--- config.mk ---
export PLATFORM = asap7
export DESIGN_NAME = rf_wb_arbiter
export DESIGN_NICKNAME = d
export VERILOG_FILES = /design/src/rtl/rf_wb_arbiter.sv
export SDC_FILE = /design/constraint.sdc
export NUM_CORES = 1
export LEC_CHECK = 0
export BUFFER_PORTS_ARGS = -buffer_cell BUFx4_ASAP7_75t_R
export CORE_UTILIZATION = 44
export CORNER = TC
export DETAILED_ROUTE_END_ITERATION = 6
export GPL_ROUTABILITY_DRIVEN = 0
export HOLD_SLACK_MARGIN = 3.0
export PLACE_DENSITY_LB_ADDON = 0.12
export SYNTH_ARGS = -nofsm -noshare
export SYNTH_HDL_FRONTEND = slang
export SYNTH_SLANG_ARGS = --single-unit
--- constraint.sdc ---
# times in ps, capacitances in fF
create_clock -name clk -period 312 [get_ports clk]
set_input_delay 31.2 -clock clk [delete_from_list [all_inputs] [get_ports clk]]
set_output_delay 31.2 -clock clk [all_outputs]
set_load 5 [all_outputs]
--- src/rtl/rf_wb_arbiter.sv ---
// rf_wb_arbiter: shares the register-file write port between the WB stage and a long-latency unit.
// The pipeline WB stage always wins the port. LLU results wait in a small FIFO and are written
// in slots where WB is idle. A busy scoreboard tracks registers that still have an LLU result
// outstanding, and a starvation counter asks the pipeline to stall when the FIFO head waits too long.
// Ports:
//   clk, rst_n                   clock; synchronous active-low reset
//   i_wb_valid/i_wb_rd/i_wb_data pipeline WB write request
//   i_llu_issue_valid/_rd        LLU dispatch; o_llu_issue_ready = destination not busy
//   i_llu_res_valid/_rd/_data    LLU result; o_llu_res_ready = FIFO not full
//   i_dec_rs1/rs2/rd             decode indices; o_dec_*_busy = register pending in LLU
//   o_stall_req                  registered; the FIFO head has been starved
//   o_rf_we/o_rf_wr/o_rf_wd      register file write port
module rf_wb_arbiter #(
    parameter int DEPTH      = 2,
    parameter int STARVE_MAX = 4
) (
    input  logic        clk,
    input  logic        rst_n,
    input  logic        i_wb_valid,
    input  logic [4:0]  i_wb_rd,
    input  logic [31:0] i_wb_data,
    input  logic        i_llu_issue_valid,
    input  logic [4:0]  i_llu_issue_rd,
    output logic        o_llu_issue_ready,
    input  logic        i_llu_res_valid,
    input  logic [4:0]  i_llu_res_rd,
    input  logic [31:0] i_llu_res_data,
    output logic        o_llu_res_ready,
    input  logic [4:0]  i_dec_rs1,
    input  logic [4:0]  i_dec_rs2,
    input  logic [4:0]  i_dec_rd,
    output logic        o_dec_rs1_busy,
    output logic        o_dec_rs2_busy,
    output logic        o_dec_rd_busy,
    output logic        o_stall_req,
    output logic        o_rf_we,
    output logic [4:0]  o_rf_wr,
    output logic [31:0] o_rf_wd
);
    localparam int AW = (DEPTH > 1) ? $clog2(DEPTH) : 1;
    localparam int CW = $clog2(DEPTH + 1);
    localparam int SW = $clog2(STARVE_MAX + 1);

    logic [4:0]    r_fifo_rd   [DEPTH];
    logic [31:0]   r_fifo_data [DEPTH];
    logic [AW-1:0] r_wptr;
    logic [AW-1:0] r_rptr;
    logic [CW-1:0] r_count;
    logic [SW-1:0] r_starve;
    logic [31:0]   r_busy;
    logic          r_stall;

    logic          w_empty;
    logic          w_full;
    logic [4:0]    w_head_rd;
    logic          w_wb_grant;
    logic          w_head_grant;
    logic          w_push;
    logic          w_issue;
    logic          w_starved;
    logic [31:0]   w_busy_nxt;

    assign w_empty      = r_count == '0;
    assign w_full       = r_count == CW'(DEPTH);
    assign w_head_rd    = r_fifo_rd[r_rptr];
    // Writes to x0 are not real writes, so such a WB slot is free for the FIFO head.
    assign w_wb_grant   = rst_n && i_wb_valid && (i_wb_rd != 5'd0);
    assign w_head_grant = rst_n && !w_wb_grant && !w_empty;
    assign w_starved    = r_starve == SW'(STARVE_MAX);

    assign o_rf_we = w_wb_grant || w_head_grant;
    assign o_rf_wr = w_wb_grant ? i_wb_rd : w_head_rd;
    assign o_rf_wd = w_wb_grant ? i_wb_data : r_fifo_data[r_rptr];

    // Ready depends only on occupancy, so a full FIFO refuses a result even while it pops.
    assign o_llu_res_ready   = rst_n && !w_full;
    assign w_push            = i_llu_res_valid && o_llu_res_ready && (i_llu_res_rd != 5'd0);
    assign o_llu_issue_ready = rst_n && ((i_llu_issue_rd == 5'd0) || !r_busy[i_llu_issue_rd]);
    assign w_issue           = i_llu_issue_valid && o_llu_issue_ready && (i_llu_issue_rd != 5'd0);

    // A register being set is never busy, so set and clear of one register never collide.
    assign w_busy_nxt = (r_busy & ~(32'(w_head_grant) << w_head_rd)) | (32'(w_issue) << i_llu_issue_rd);

    // Bit 0 is never set, so x0 reads as not busy without extra gating.
    assign o_dec_rs1_busy = r_busy[i_dec_rs1];
    assign o_dec_rs2_busy = r_busy[i_dec_rs2];
    assign o_dec_rd_busy  = r_busy[i_dec_rd];
    assign o_stall_req    = r_stall;

    always_ff @(posedge clk) begin
        if (!rst_n) begin
            r_busy   <= '0;
            r_wptr   <= '0;
            r_rptr   <= '0;
            r_count  <= '0;
            r_starve <= '0;
            r_stall  <= 1'b0;
        end else begin
            r_busy   <= w_busy_nxt;
            r_wptr   <= w_push ? r_wptr + 1'b1 : r_wptr;
            r_rptr   <= w_head_grant ? r_rptr + 1'b1 : r_rptr;
            r_count  <= r_count + CW'(w_push) - CW'(w_head_grant);
            r_starve <= (w_empty || w_head_grant) ? '0 : w_starved ? r_starve : r_starve + 1'b1;
            // The counter saturates until the head is granted, so this holds the stall until then.
            r_stall  <= w_starved && !w_head_grant;
        end
    end

    always_ff @(posedge clk) begin
        if (w_push) begin
            r_fifo_rd[r_wptr]   <= i_llu_res_rd;
            r_fifo_data[r_wptr] <= i_llu_res_data;
        end
    end
endmodule

--- asap7_excerpts/config.mk ---
# Some lines of asap7/config.mk
# A value set with ?= is a default, which the design's own settings replace.
export DONT_USE_CELLS          = *x1p*_ASAP7* *xp*_ASAP7*
export DONT_USE_CELLS          += SDF* ICG*
export IO_PLACER_H             ?= M4
export IO_PLACER_V             ?= M5
export MIN_ROUTING_LAYER       ?= M2
export MIN_CLK_ROUTING_LAYER   ?= M4
export MAX_ROUTING_LAYER       ?= M7
--- asap7_excerpts/tech.lef ---
# Some lines of asap7/lef/asap7_tech_1x_201209.lef
LAYER M1
  TYPE ROUTING ;
  DIRECTION VERTICAL ;
  PITCH 0.036 ;
  WIDTH 0.018 ;
END M1
LAYER M2
  TYPE ROUTING ;
  DIRECTION HORIZONTAL ;
  WIDTH 0.018 ;
  PITCH 0.045 0.036 ;
END M2
LAYER M3
  TYPE ROUTING ;
  DIRECTION VERTICAL ;
  PITCH 0.036 ;
  WIDTH 0.018 ;
END M3
LAYER M4
  TYPE ROUTING ;
  DIRECTION HORIZONTAL ;
  PITCH 0.048 ;
  WIDTH 0.024 ;
END M4
LAYER M5
  TYPE ROUTING ;
  DIRECTION VERTICAL ;
  PITCH 0.048 ;
  WIDTH 0.024 ;
END M5
LAYER M6
  TYPE ROUTING ;
  DIRECTION HORIZONTAL ;
  PITCH 0.064 ;
  WIDTH 0.032 ;
END M6
LAYER M7
  TYPE ROUTING ;
  DIRECTION VERTICAL ;
  PITCH 0.064 ;
  WIDTH 0.032 ;
  TYPE ROUTING ;
  DIRECTION VERTICAL ;
END M7
# Some lines of asap7/lef/asap7sc7p5t_28_R_1x_220121a.lef
SITE asap7sc7p5t
  CLASS CORE ;
  SIZE 0.054 BY 0.270 ;
END asap7sc7p5t
--- asap7_excerpts/setRC.tcl ---
# Some lines of asap7/setRC.tcl
# kohm/um and fF/um, for estimates until the routed wires are extracted.
set_layer_rc -layer M2 -resistance 4.62311E-02 -capacitance 1.84542E-01
set_layer_rc -layer M3 -resistance 3.63251E-02 -capacitance 1.53955E-01
set_layer_rc -layer M4 -resistance 2.03083E-02 -capacitance 1.89434E-01
set_layer_rc -layer M5 -resistance 1.93005E-02 -capacitance 1.71593E-01
set_layer_rc -layer M6 -resistance 1.18619E-02 -capacitance 1.76146E-01
set_layer_rc -layer M7 -resistance 1.25311E-02 -capacitance 1.47030E-01
set_wire_rc -signal -resistance 3.23151E-02 -capacitance 1.73323E-01
set_wire_rc -clock -resistance 5.13971E-02 -capacitance 1.44549E-01
--- asap7_excerpts/cells.lib ---
/* An excerpt, not the whole library; the values are those that the flow read. Cells: for some kinds
   of gate, the type with the most total area after synthesis of the first run. Some cells of the
   worst setup path after synthesis of the first run are included. Delay tables are given for some
   arcs of that path, cut to the rows and columns near its slews and loads. Where several tables fit
   an arc's edges, the slowest sets its delay; tables that set no delay on this path are left out.
   Further tables are examples, with their first few index points only. All files have the units and
   conditions of the first. Everything else is left out. */
/* asap7/lib/NLDM/asap7sc7p5t_AO_RVT_TT_nldm_211120.lib.gz */
library (asap7sc7p5t_AO_RVT_TT_nldm_211120) {
  delay_model : table_lookup;
  capacitive_load_unit (1,ff);
  leakage_power_unit : "1pW";
  time_unit : "1ps";
  voltage_unit : "1V";
  input_threshold_pct_fall : 50;
  input_threshold_pct_rise : 50;
  nom_temperature : 25;
  nom_voltage : 0.7;
  output_threshold_pct_fall : 50;
  output_threshold_pct_rise : 50;
  slew_lower_threshold_pct_fall : 10;
  slew_lower_threshold_pct_rise : 10;
  slew_upper_threshold_pct_fall : 90;
  slew_upper_threshold_pct_rise : 90;
  operating_conditions (PVT_0P7V_25C) {
    process : 1;
    temperature : 25;
    voltage : 0.7;
  }
  lu_table_template (delay_template_7x7_x1) {
    variable_1 : input_net_transition;
    variable_2 : total_output_net_capacitance;
  }
  cell (AO21x1_ASAP7_75t_R) {
    area : 0.08748;
    leakage_power () {
      value : 121.333;
    }
    pin (Y) {
      direction : output;
      function : "(A1 * A2) + (B)";
      max_capacitance : 46.08;
    }
    pin (A1) {
      direction : input;
      capacitance : 0.556025;
    }
    pin (A2) {
      direction : input;
      capacitance : 0.57002;
    }
    pin (B) {
      direction : input;
      capacitance : 0.570737;
    }
  }
  cell (AOI21x1_ASAP7_75t_R) {
    area : 0.11664;
    pin (Y) {
      direction : output;
      function : "(!A1 * !B) + (!A2 * !B)";
      max_capacitance : 23.04;
      timing () {
        related_pin : "A2";
        timing_sense : negative_unate;
        timing_type : combinational;
        cell_rise (delay_template_7x7_x1) {
          index_1 ("20, 40");
          index_2 ("2.88, 5.76, 11.52");
          values ( \
            "22.8172, 33.9947, 56.2696", \
            "27.8388, 39.3208, 61.6117" \
          );
        }
      }
    }
    pin (A1) {
      direction : input;
      capacitance : 1.11252;
    }
    pin (A2) {
      direction : input;
      capacitance : 0.963289;
    }
    pin (B) {
      direction : input;
      capacitance : 1.13437;
    }
  }
}
/* asap7/lib/NLDM/asap7sc7p5t_INVBUF_RVT_TT_nldm_220122.lib.gz */
library (asap7sc7p5t_INVBUF_RVT_TT_nldm_211120) {
  lu_table_template (delay_template_7x7_x1) {
    variable_1 : input_net_transition;
    variable_2 : total_output_net_capacitance;
  }
  cell (BUFx6f_ASAP7_75t_R) {
    area : 0.1458;
    pin (Y) {
      direction : output;
      function : "A";
      max_capacitance : 184.32;
      timing () {
        related_pin : "A";
        timing_sense : positive_unate;
        timing_type : combinational;
        cell_rise (delay_template_7x7_x1) {
          index_1 ("20, 40");
          index_2 ("2.88, 5.76");
          values ( \
            "19.7255, 22.1322", \
            "24.7103, 27.1907" \
          );
        }
      }
    }
    pin (A) {
      direction : input;
      capacitance : 1.20287;
    }
  }
}
/* asap7/lib/NLDM/asap7sc7p5t_OA_RVT_TT_nldm_211120.lib.gz */
library (asap7sc7p5t_OA_RVT_TT_nldm_211120) {
  lu_table_template (delay_template_7x7_x1) {
    variable_1 : input_net_transition;
    variable_2 : total_output_net_capacitance;
  }
  cell (OA211x2_ASAP7_75t_R) {
    area : 0.11664;
    leakage_power () {
      value : 158.446;
    }
    pin (Y) {
      direction : output;
      function : "(A1 * B * C) + (A2 * B * C)";
      max_capacitance : 92.16;
      timing () {
        related_pin : "C";
        timing_sense : positive_unate;
        timing_type : combinational;
        when : "(A1 * A2 * B)";
        cell_fall (delay_template_7x7_x1) {
          index_1 ("10, 20, 40");
          index_2 ("1.44, 2.88");
          values ( \
            "38.6479, 42.7264", \
            "42.104, 46.1781", \
            "49.774, 53.8421" \
          );
        }
      }
    }
    pin (A1) {
      direction : input;
      capacitance : 0.488092;
    }
    pin (A2) {
      direction : input;
      capacitance : 0.516908;
    }
    pin (B) {
      direction : input;
      capacitance : 0.393812;
    }
    pin (C) {
      direction : input;
      capacitance : 0.404454;
    }
  }
}
/* asap7/lib/NLDM/asap7sc7p5t_SEQ_RVT_TT_nldm_220123.lib */
library (asap7sc7p5t_SEQ_RVT_TT_nldm_220123) {
  lu_table_template (delay_template_7x7) {
    variable_1 : input_net_transition;
    variable_2 : total_output_net_capacitance;
  }
  power_lut_template (passive_power_template_7x1) {
    variable_1 : input_transition_time;
  }
  cell (DFFHQNx1_ASAP7_75t_R) {
    area : 0.2916;
    leakage_power () {
      value : 229.737;
    }
    pin (QN) {
      direction : output;
      function : "IQN";
      max_capacitance : 46.08;
      timing () {
        related_pin : "CLK";
        timing_sense : non_unate;
        timing_type : rising_edge;
        cell_rise (delay_template_7x7) {
          index_1 ("5, 10");
          index_2 ("0.72, 1.44, 2.88");
          values ( \
            "46.8856, 51.7585, 59.6949", \
            "48.6113, 53.4897, 61.4278" \
          );
        }
      }
    }
    pin (CLK) {
      direction : input;
      capacitance : 0.474736;
      internal_power () {
        when : "(!D * !QN)";
        fall_power (passive_power_template_7x1) {
          index_1 ("5, 10");
          values ( \
            "0.573837, 0.570405" \
          );
        }
      }
    }
    pin (D) {
      direction : input;
      capacitance : 0.558822;
    }
    ff (IQN,IQNN) {
      clocked_on : "CLK";
      next_state : "!D";
    }
  }
}
/* asap7/lib/NLDM/asap7sc7p5t_SIMPLE_RVT_TT_nldm_211120.lib.gz */
library (asap7sc7p5t_SIMPLE_RVT_TT_nldm_211120) {
  lu_table_template (delay_template_7x7_x1) {
    variable_1 : input_net_transition;
    variable_2 : total_output_net_capacitance;
  }
  cell (NAND2x1_ASAP7_75t_R) {
    area : 0.08748;
    leakage_power () {
      value : 91.2355;
    }
    pin (Y) {
      direction : output;
      function : "(!A) + (!B)";
      max_capacitance : 46.08;
      timing () {
        related_pin : "A";
        timing_sense : negative_unate;
        timing_type : combinational;
        cell_fall (delay_template_7x7_x1) {
          index_1 ("10, 20, 40");
          index_2 ("0.72, 1.44");
          values ( \
            "8.81233, 10.9406", \
            "10.6367, 13.1409", \
            "13.2224, 16.3091" \
          );
        }
      }
    }
    pin (A) {
      direction : input;
      capacitance : 0.990183;
    }
    pin (B) {
      direction : input;
      capacitance : 0.990331;
    }
  }
  cell (NOR2x1_ASAP7_75t_R) {
    area : 0.08748;
    leakage_power () {
      value : 82.0628;
    }
    pin (Y) {
      direction : output;
      function : "(!A * !B)";
      max_capacitance : 46.08;
    }
    pin (A) {
      direction : input;
      capacitance : 1.00136;
    }
    pin (B) {
      direction : input;
      capacitance : 1.01718;
    }
  }
}
# --- Use of the excerpt's cells after synthesis of the first run ---
synth_cell_usage:
  columns: ["cell", "count", "total_area_um2"]
  rows:
  - ["DFFHQNx1", 115, 33.534]
  - ["AO21x1", 128, 11.197]
  - ["OA211x2", 86, 10.031]
  - ["NAND2x1", 113, 9.885]
  - ["NOR2x1", 84, 7.348]
  - ["AOI21x1", 24, 2.799]
  - ["BUFx6f", 3, 0.437]
  - ["types not in the excerpt (23)", 300, 23.970]
  - ["total", 853, 99.202]

# --- Worst setup path after synthesis of the first run, arc by arc ---
# Ideal clock, no wire load.
synth_path_start:
  kind: "reg2reg"
  launch_clock_arrival_ps: 0.0
synth_path_arcs:
  columns: ["cell", "arc", "edges", "input_slew_ps", "fanout", "output_load_fF", "arc_delay_ps"]
  rows:
  - ["DFFHQNx1", "CLK to QN", "rise to rise", 0.0, 1, 0.53, 43.9]
  - ["BUFx2", "A to Y", "rise to rise", 16.1, 5, 5.10, 28.9]
  - ["NAND2x1", "A to Y", "rise to fall", 26.1, 1, 0.40, 10.2]
  - ["OA211x2", "C to Y", "fall to fall", 11.4, 1, 0.48, 36.4]
  - ["AO221x1", "C to Y", "fall to fall", 12.3, 1, 0.57, 30.4]
  - ["OR4x1", "D to Y", "fall to fall", 11.2, 2, 1.95, 44.3]
  - ["AOI21x1", "A2 to Y", "fall to rise", 22.7, 7, 3.61, 26.3]
  - ["BUFx6f", "A to Y", "rise to rise", 38.9, 10, 4.21, 25.6]
  - ["AO32x2", "A2 to Y", "rise to rise", 11.5, 1, 0.56, 26.8]
synth_path_end:
  arrival_ps: 272.9
  required_ps: 291.7
  setup_slack_ps: 18.8

==> results of run 1 <==
layer usage:
layer / up-vias / GRT usage, % / wire [um] / share of wire, %
M1: 3422 / - / - / -
M2: 4338 / 22.2 / 925 / 39
M3: 418 / 21.0 / 1180 / 49
M4: 96 / 3.42 / 195 / 8.2
M5: 0 / 2.66 / 91 / 3.8
M6: 0 / 0.0220 / 0 / 0
M7: - / 0.0198 / 0 / 0
metrics by stage:
stage / hold slack [ps] / cells / power [mW] / area (um2)
after floorplan: 39.4 / 853 / 1.04 / 99.2
after global placement: 54.1 / 1063 / 1.17 / 114
after detailed placement: 54.3 / 1063 / 1.18 / 114
after CTS: 4.36 / 1199 / 1.80 / 132
after global routing: 3.62 / 1204 / 1.86 / 133
final: 8.75 / 1204 / 1.81 / 133
area by class of cell:
class / count / area share, %
multi-input cells: 585 / 43.2
flip-flops and latches: 115 / 25.1
inverters: 86 / 2.84
repair buffers: 276 / 22.0
clock buffers: 20 / 3.09
well taps: 110 / 2.40
clock inverters: 12 / 1.31
power breakdown:
group,internal [mW],switching [mW],leakage (nW)
Clock,0.301,0.224,7.89
Combinational,0.359,0.285,92.2
Sequential,0.569,0.0709,26.0
placed cells by master (no fill, tap or decap), types with 2 or more instances in the layout:
master,Yosys,routed
AOI21x1,24,24
OA21x2,11,11
AO32x1,21,21
AND5x1,2,2
INVx3,0,3
OA211x2,86,86
NOR2x1,84,84
AO21x1,128,128
OR3x1,30,30
AND2x2,14,14
AND4x1,14,14
NAND2x1,113,95
BUFx3,12,27
NAND2x2,0,18
INVx5,0,4
INVx1,86,85
AND3x2,1,2
BUFx10,0,19
INVx8,0,2
BUFx12f,0,9
OR5x1,4,4
AO32x2,9,9
AND3x1,32,31
BUFx2,52,82
DFFHQNx1,115,115
XNOR2x2,2,2
BUFx6f,3,54
BUFx4,0,103
AO22x1,2,2
INVx6,0,2
worst paths after layout:
kind | from | end | slack [ps] | cells after the start
worst min register to register | r_busy[0] | r_busy[0] | 54 | 1
worst max-delay path | r_busy[10] | o_dec_rs2_busy | -58 | 8
worst min-delay path | i_llu_issue_rd[2] | r_busy[9] | 9 | 4
worst max register to register | flop | r_busy[27] | 4 | 11
registers in the layout (all words and copies together), names as in the netlist, named ones only:
name / count
o_stall_req: 1
r_busy: 32
r_count: 2
r_fifo_data: 64
r_fifo_rd: 10
r_rptr: 1
r_starve: 3
r_wptr: 1
worst register-to-register path, stage by stage (launching register included):
cell and delay (ps):
DFFHQNx1 63, INVx3 23, BUFx6f 26, BUFx12f 19, BUFx6f 17, AOI21x1 13
BUFx3 20, BUFx3 16, AND3x1 26, BUFx6f 24, AOI21x1 17, AO32x2 37
repair_timing:
action	CTS	global route
cloned	8	0
endpoints found under the hold margin	87	2
endpoints found under the setup margin	41	41
resized for setup	123	18
hold buffers	80	2
setup buffers	16	5
pin swaps	30	11
cells by family (layout without fill, tap and decap cells):
kind of cell | count (synthesis) | in the layout | share of synthesized area [%]
compound gates | 285 | 285 | 29.9
xor+xnor | 3 | 3 | 0.485
buf+inv | 153 | 394 | 9.11
flops | 115 | 115 | 33.8
simple gates | 297 | 297 | 26.7
==> impl_metrics.toml, run 1 <==
[placed_design]
place_hpwl_um = 1660
port_buffers = 142
pre_cts_slack_ps = 7.46

[yosys]
synth_nets = 952
synth_ff_type = "DFFHQNx1"
yosysMostFrequentCell = "AO21x1"
yosys_register_bits = 115
yosysTopAreaCellShare_pct = 33.8
synthArstFlopShare_pct = 0
synth_top_area_cell = "DFFHQNx1"
synth_area_leaders = "DFFHQNx1, AO21x1, OA211x2, NAND2x1, NOR2x1"
syn_area_um2 = 99.2
yosysSeqAreaShare_pct = 33.8
synth_commonest_cells = "AO21x1, DFFHQNx1, NAND2x1, INVx1, OA211x2"
avgSynthCellArea_um2 = 0.116
ys.warnings.count = 1
syn_inst = 853
synth_cell_types = 30

[route]
route.detailed.drc = 0
postRouteAntennaNets = 0
num_vias = 8274
drt_iter0_markers = 237
viasPerCell = 6.87
routed_wl_um = 2390
routedWlPerCell_um = 1.98
dr.pass1.iters = 4

[critical_path]
cp_top_family = "compound AO/OA/AOI/OAI gates"
cp_cell_sequence = "BUFx3 -> NAND2x1 -> OA211x2 -> OR3x1 -> OA21x2 -> AO21x1 -> OA21x2 -> BUFx6f"
endpoint_kind = "primary output"
critPathMaxFanout = 3
path_class = "flop to primary output"
critPathLaunchType = "flop"
worstPathArrival_ps = 339
cpMaxStageDelayCell = "DFFHQNx1"
path_common_cell = "OA21x2"
slowest_delay_ps = 65
worst-path-buf-inv = 2
critPathRequiredTime_ps = 281

[floorplan]
die_y_um = 17.0
die_x_um = 17.0
num_rows = 55
die_area_um2 = 290
ios = 143
core_um2 = 222
initial_core_util_pct = 44.7

[timing]
rsz0062_at_grt = "true"
fin_worst_skew_ps = 6.86
slew_viol_final = 0
worst_slack_ps = -58.4
period_needed_ps = 370
tightest_slew_ps = 78.4
relSlewSlack_pct = 75.5
period_share_pct = 119
clock.fmax_ghz = 2.70
setup_viol = 39
hold_violations = 0
fin_setup_tns_ps = -1198

[cells_and_area]
seqCellArea_um2 = 33.5
n_antenna_cell = 0
nets = 1180
multiInputGateArea_um2 = 57.7
area_growth_syn_to_layout_pct = 34.6
fillers = 1249
fin_util_pct = 60.1
drive_gt1_share_pct = 41.5

[global_routing]
grt_pass1_wl_um = 3740
grt_overflow_total = 0
grt_pass1_vias = 7761
track_usage_pct = 10.1
grt_max_degree = 47

[pwr]
pwr_density_cell_nw_per_um2 = 13600
max-vdd-ir-drop_v = 0.00532
cellLeakagePower_nw = 126

[cts]
root_buffer = "BUFx4"
htree_levels = 4
max-clock-path-buffers = 2
clkSlewWorstSetupHoldPaths_ps = 17
cts_num_sinks = 115
cts_buffers = 17
tritoncts = "built"
insertion_delay_ps = 85

[min_path]
holdCritPathClass = "input pin to flop"

[status]
status = "complete, but fails checks"
violations = "negative setup slack"

[job]
cap_viol_max_count = 0
(Power assumes the default switching activity.)
==> run 2, diff against run 1 <==
- CORE_UTILIZATION: 44 -> 27
==> run 2 against run 1 <==
- worst hold slack worse by 0.92 ps
- the run still ends with negative setup slack unresolved
- clock skew up 0.56 ps
- routed wire length up 19%
- clock power up 12%
- first-iteration DRC count down 0.42%
- largest power group unchanged
==> impl_metrics.toml, run 2 (same netlist as run 1, synthesis figures left out) <==
[status]
status = "complete, but fails checks"
violations = "negative setup slack"

[global_routing]
grt_max_degree = 44
grt_pass1_wl_um = 4290
grt_pass1_vias = 7931
track_usage_pct = 7.65
grt_overflow_total = 0

[timing]
slew_viol_final = 0
period_share_pct = 120
hold_violations = 0
period_needed_ps = 375
relSlewSlack_pct = 69.8
fin_worst_skew_ps = 7.42
worst_slack_ps = -62.8
rsz0062_at_grt = "true"
fin_setup_tns_ps = -1207
clock.fmax_ghz = 2.67
setup_viol = 41
tightest_slew_ps = 96.7

[pwr]
finalPower_mw = 1.88
pwr-share-seq_pct = 34.1
p_switching_mw = 0.564
max-vdd-ir-drop_v = 0.00396
switching_share_pct = 30.1
internal_power_mw = 1.31
p_comb_share_pct = 34.5
cellLeakagePower_nw = 130
pwr_density_cell_nw_per_um2 = 13800
power_frac_clock_pct = 31.4

[cts]
clkSlewWorstSetupHoldPaths_ps = 15
root_buffer = "BUFx4"
cts_num_sinks = 115
max-clock-path-buffers = 2
tritoncts = "built"
cts_buffers = 17
insertion_delay_ps = 88
htree_levels = 4

[cells_and_area]
largest_reg_flops = 64
final_area_um2 = 136
area_growth_syn_to_layout_pct = 37.2
n_antenna_cell = 0
nets = 1198
top_register = "r_fifo_data"
layout_commonest_cell = "AO21x1"
drive_gt1_share_pct = 42.0
top_regs = "r_fifo_data: 64 flops, r_busy: 32 flops, r_fifo_rd: 10 flops"
layout_common_cells = "AO21x1, DFFHQNx1, BUFx4"

[route]
routed_wl_um = 2850
postRouteAntennaNets = 0
wl_m4_um = 172
dr.pass1.iters = 5
viasPerCell = 6.76
drt_iter0_markers = 236
num_vias = 8464
m3_length_um = 1430
routedWlPerCell_um = 2.28
route.detailed.drc = 0
wl_m2_um = 1180

[critical_path]
cp_cell_sequence = "BUFx6f -> NAND2x1 -> OA211x2 -> OR3x1 -> OA21x2 -> AO21x1 -> OA21x2 -> BUFx6f"
cp-startpoint = "r_busy[10]"
crit_end = "o_dec_rs2_busy"
endpoint_kind = "primary output"
cp.depth = 8
r2r_cells = 8
critPathRequiredTime_ps = 281
r2r-end = "r_busy[27]"
cpMaxStageDelayCell = "DFFHQNx1"
slowest_delay_ps = 66
critPathLaunchType = "flop"
cp_top_family = "compound AO/OA/AOI/OAI gates"
worst-path-buf-inv = 2
ff2ff_setup_slack_ps = 12
reg2reg_from = "r_busy[10]"
path_class = "flop to primary output"
worstPathArrival_ps = 344
critPathMaxFanout = 3

[placed_design]
port_buffers = 142
placed_area_um2 = 117
place_hpwl_um = 1980
pre_cts_slack_ps = 5.20

[floorplan]
die_y_um = 21.2
num_rows = 70
ios = 143
die_x_um = 21.2
initial_core_util_pct = 27.5
core_um2 = 361
die_area_um2 = 448

[min_path]
holdCritPathClass = "input pin to flop"

[job]
cap_viol_max_count = 0
[run 2: changes by cell type in the layout (fill, tap and decap cells not counted), moves of 6 or more]
cell and change:
BUFx6f +9, NAND2x1 +6, BUFx2 +13, NAND2x2 -6
[run 2: layout make-up]
class	instances	area [um2]
Inverter	86	3.78
Tap cell	140	4.08
Timing Repair Buffer	294	31.1
Clock buffer	26	5.55
Multi-Input combinational cell	585	57.4
Sequential cell	115	33.6
Clock inverter	6	0.569
Fill cell	1824	225
[run 2: repair_timing]
item                                   in CTS  in global routing
pin swaps                                  32                 15
gates resized for setup                   117                 14
endpoints found under the hold margin      92                  7
setup buffers                              10                  7
hold buffers                               87                  6
gates cloned                                8                  1
setup endpoints to repair                  41                 44
[run 2: worst min path at each step]
stage | start | to | slack (ps) | depth (start not counted)
5_1_grt | i_llu_res_data[21] | r_fifo_data[0][21] | 3 | 4
2_1_floorplan | i_llu_res_data[15] | r_fifo_data[0][15] | 39 | 1
6_report | i_llu_res_data[21] | r_fifo_data[0][21] | 8 | 4
3_3_place_gp | r_busy[0] | r_busy[0] | 54 | 1
4_1_cts | i_llu_res_data[18] | r_fifo_data[1][18] | 3 | 4
3_5_place_dp | r_busy[0] | r_busy[0] | 55 | 1
[run 2: power by group through the flow]
stage          combinational (mW)  clock [mW]  sequential, mW
6_report                    0.648       0.588           0.640
5_1_grt                     0.676       0.612           0.645
4_1_cts                     0.644       0.596           0.638
3_5_place_dp                0.538           0           0.647
3_3_place_gp                0.539           0           0.647
2_1_floorplan               0.400           0           0.642
[run 2: per-layer routing]
| metal | part of all wire (%) | GRT usage (%) | vias up |
|---|---|---|---|
| M1 | - | - | 3458 |
| M4 | 6.0 | 2.84 | 95 |
| M3 | 50 | 15.9 | 317 |
| M2 | 41 | 16.4 | 4594 |
| M5 | 2.7 | 1.96 | 0 |
| M7 | 0 | 0 | - |
| M6 | 0 | 0 | 0 |
[run 2: tightest hold or removal path, stage by stage]
cell and delay (ps):
BUFx2 15, BUFx4 24, BUFx2 19, AO21x1 20
[run 2: per-stage QoR]
stage	util (%)	hold WS, ps	std cells
after floorplan	-	39.4	853
after global routing	37.7	3.45	1252
after detailed placement	32.3	55.1	1104
after CTS	37.3	3.11	1241
final	37.7	7.83	1252
after global placement	32.3	54.3	1104
==> run 3, diff against run 2 <==
- BUFFER_PORTS_ARGS: -buffer_cell BUFx4_ASAP7_75t_R -> default
- CELL_PAD_IN_SITES_DETAIL_PLACEMENT: default -> 0
- CELL_PAD_IN_SITES_GLOBAL_PLACEMENT: default -> 2
- DONT_BUFFER_PORTS: default -> 1
==> run 3 against run 2 <==
- the run still ends with negative setup slack unresolved
- non-clock buffer count down 33
- global-route usage up 0.33 points
- critical path type unchanged
- sequential power up 0.8%
- fmax up 7.3%
- core utilization down 1.9 points
- die area unchanged
- worst hold slack better by 2.3 ps
- register-to-register slack worse by 3 ps
- largest cell class unchanged
- cell count down 2.6%
- routed wire length up 4.5%
==> impl_metrics.toml, run 3 (same netlist as run 1, synthesis figures left out) <==
[pwr]
finalPower_mw = 1.84
pwr_density_cell_nw_per_um2 = 14200
max-vdd-ir-drop_v = 0.00350
cellLeakagePower_nw = 120

[cells_and_area]
nets = 1167
drive_gt1_share_pct = 45.4
final_area_um2 = 129
top_register = "r_fifo_data"
largest_reg_flops = 64
area_growth_syn_to_layout_pct = 30.4
layout_common_cells = "BUFx2, DFFHQNx1, NAND2x1"
layout_commonest_cell = "BUFx2"
top_regs = "r_fifo_data: 64 flops, r_busy: 32 flops, r_fifo_rd: 10 flops"
n_antenna_cell = 0

[job]
cap_viol_max_count = 0

[cts]
cts_buffers = 17
clkSlewWorstSetupHoldPaths_ps = 14
cts_num_sinks = 115
htree_levels = 4
max-clock-path-buffers = 2
tritoncts = "built"
root_buffer = "BUFx4"
insertion_delay_ps = 87

[global_routing]
grt_pass1_wl_um = 4480
grt_overflow_total = 0
grt_pass1_vias = 8329
grt_max_degree = 52
track_usage_pct = 7.98

[route]
m3_length_um = 1490
wl_m2_um = 1160
wl_m4_um = 201
routed_wl_um = 2980
viasPerCell = 7.00
route.detailed.drc = 0
dr.pass1.iters = 4
num_vias = 8544
postRouteAntennaNets = 0
drt_iter0_markers = 201
routedWlPerCell_um = 2.44
top_layer_used = "M5"

[timing]
hold_violations = 0
worst_slack_ps = -37.3
relSlewSlack_pct = 45.6
fin_worst_skew_ps = 8.68
period_share_pct = 112
tightest_slew_ps = 174
rsz0062_at_grt = "true"
setup_viol = 41
clock.fmax_ghz = 2.86
period_needed_ps = 349
slew_viol_final = 0

[floorplan]
num_rows = 70
ios = 143
die_y_um = 21.2
initial_core_util_pct = 27.5
core_um2 = 361
die_area_um2 = 448
die_x_um = 21.2

[critical_path]
critPathLaunchType = "flop"
path_class = "flop to primary output"
worstPathArrival_ps = 318
endpoint_kind = "primary output"
critPathRequiredTime_ps = 281
critPathMaxFanout = 3

[status]
status = "complete, but fails checks"
violations = "negative setup slack"

[placed_design]
place_hpwl_um = 1990
port_buffers = 0
placed_area_um2 = 101

[min_path]
holdCritPathClass = "input pin to flop"
==> run 3: routing by layer <==
layer	up-vias	GRT usage, %
M6	0	0
M4	104	2.43
M5	0	2.54
M7	-	0
M3	429	16.9
M2	4616	16.8
M1	3395	-
==> run 3: layout make-up <==
class	instances	area (um2)
clock buffer	29	6.12
clock inverter	2	0.146
fill	1788	232
inverter	86	3.88
multi-input combinational	585	58.9
sequential	115	33.6
tap	140	4.08
timing repair buffer	261	22.4
timing repair inverter	2	0.219
==> run 3: critical path, cell delays in order, from the launching register on <==
cell and delay [ps]:
DFFHQNx1 55, BUFx3 26, NAND2x1 10, OA211x2 35, OR3x1 32, OA21x2 19, AO21x1 20, OA21x2 33
==> run 3: stage by stage <==
| step | hold WS [ps] | std cells | utilization, % | setup TNS, ps | setup WS [ps] |
|---|---|---|---|---|---|
| floorplan | 39.4 | 853 | - | 0 | 18.8 |
| detailed placement | 39.7 | 951 | 27.8 | 0 | 19.7 |
| CTS | 3.15 | 1209 | 35.0 | -914 | -40.0 |
| finish | 10.1 | 1220 | 35.8 | -956 | -37.3 |
| global placement | 39.6 | 951 | 27.8 | 0 | 21.6 |
| global route | 5.14 | 1220 | 35.8 | -1538 | -51.1 |
==> run 3: what timing repair did <==
action / CTS / global route
pin swaps: 22 / 8
setup buffers: 21 / 9
gates resized for setup: 83 / 44
setup endpoints to repair: 41 / 58
hold buffers: 200 / 3
hold endpoints to repair: 115 / 4
gates cloned: 6 / 2
==> run 3: final timing paths <==
check	startpoint	endpoint	slack [ps]	cells after the start
max	r_busy[11]	o_dec_rs2_busy	-37	7
max reg2reg	flop	r_busy[8]	9	10
min reg2reg	r_busy[0]	r_busy[0]	55	1
min	i_wb_valid	r_rptr	10	4
==> run 3: power by group <==
group | internal, mW | switching [mW] | total [mW]
sequential | 0.571 | 0.0740 | 0.645
combinational | 0.319 | 0.276 | 0.595
clock | 0.409 | 0.189 | 0.599
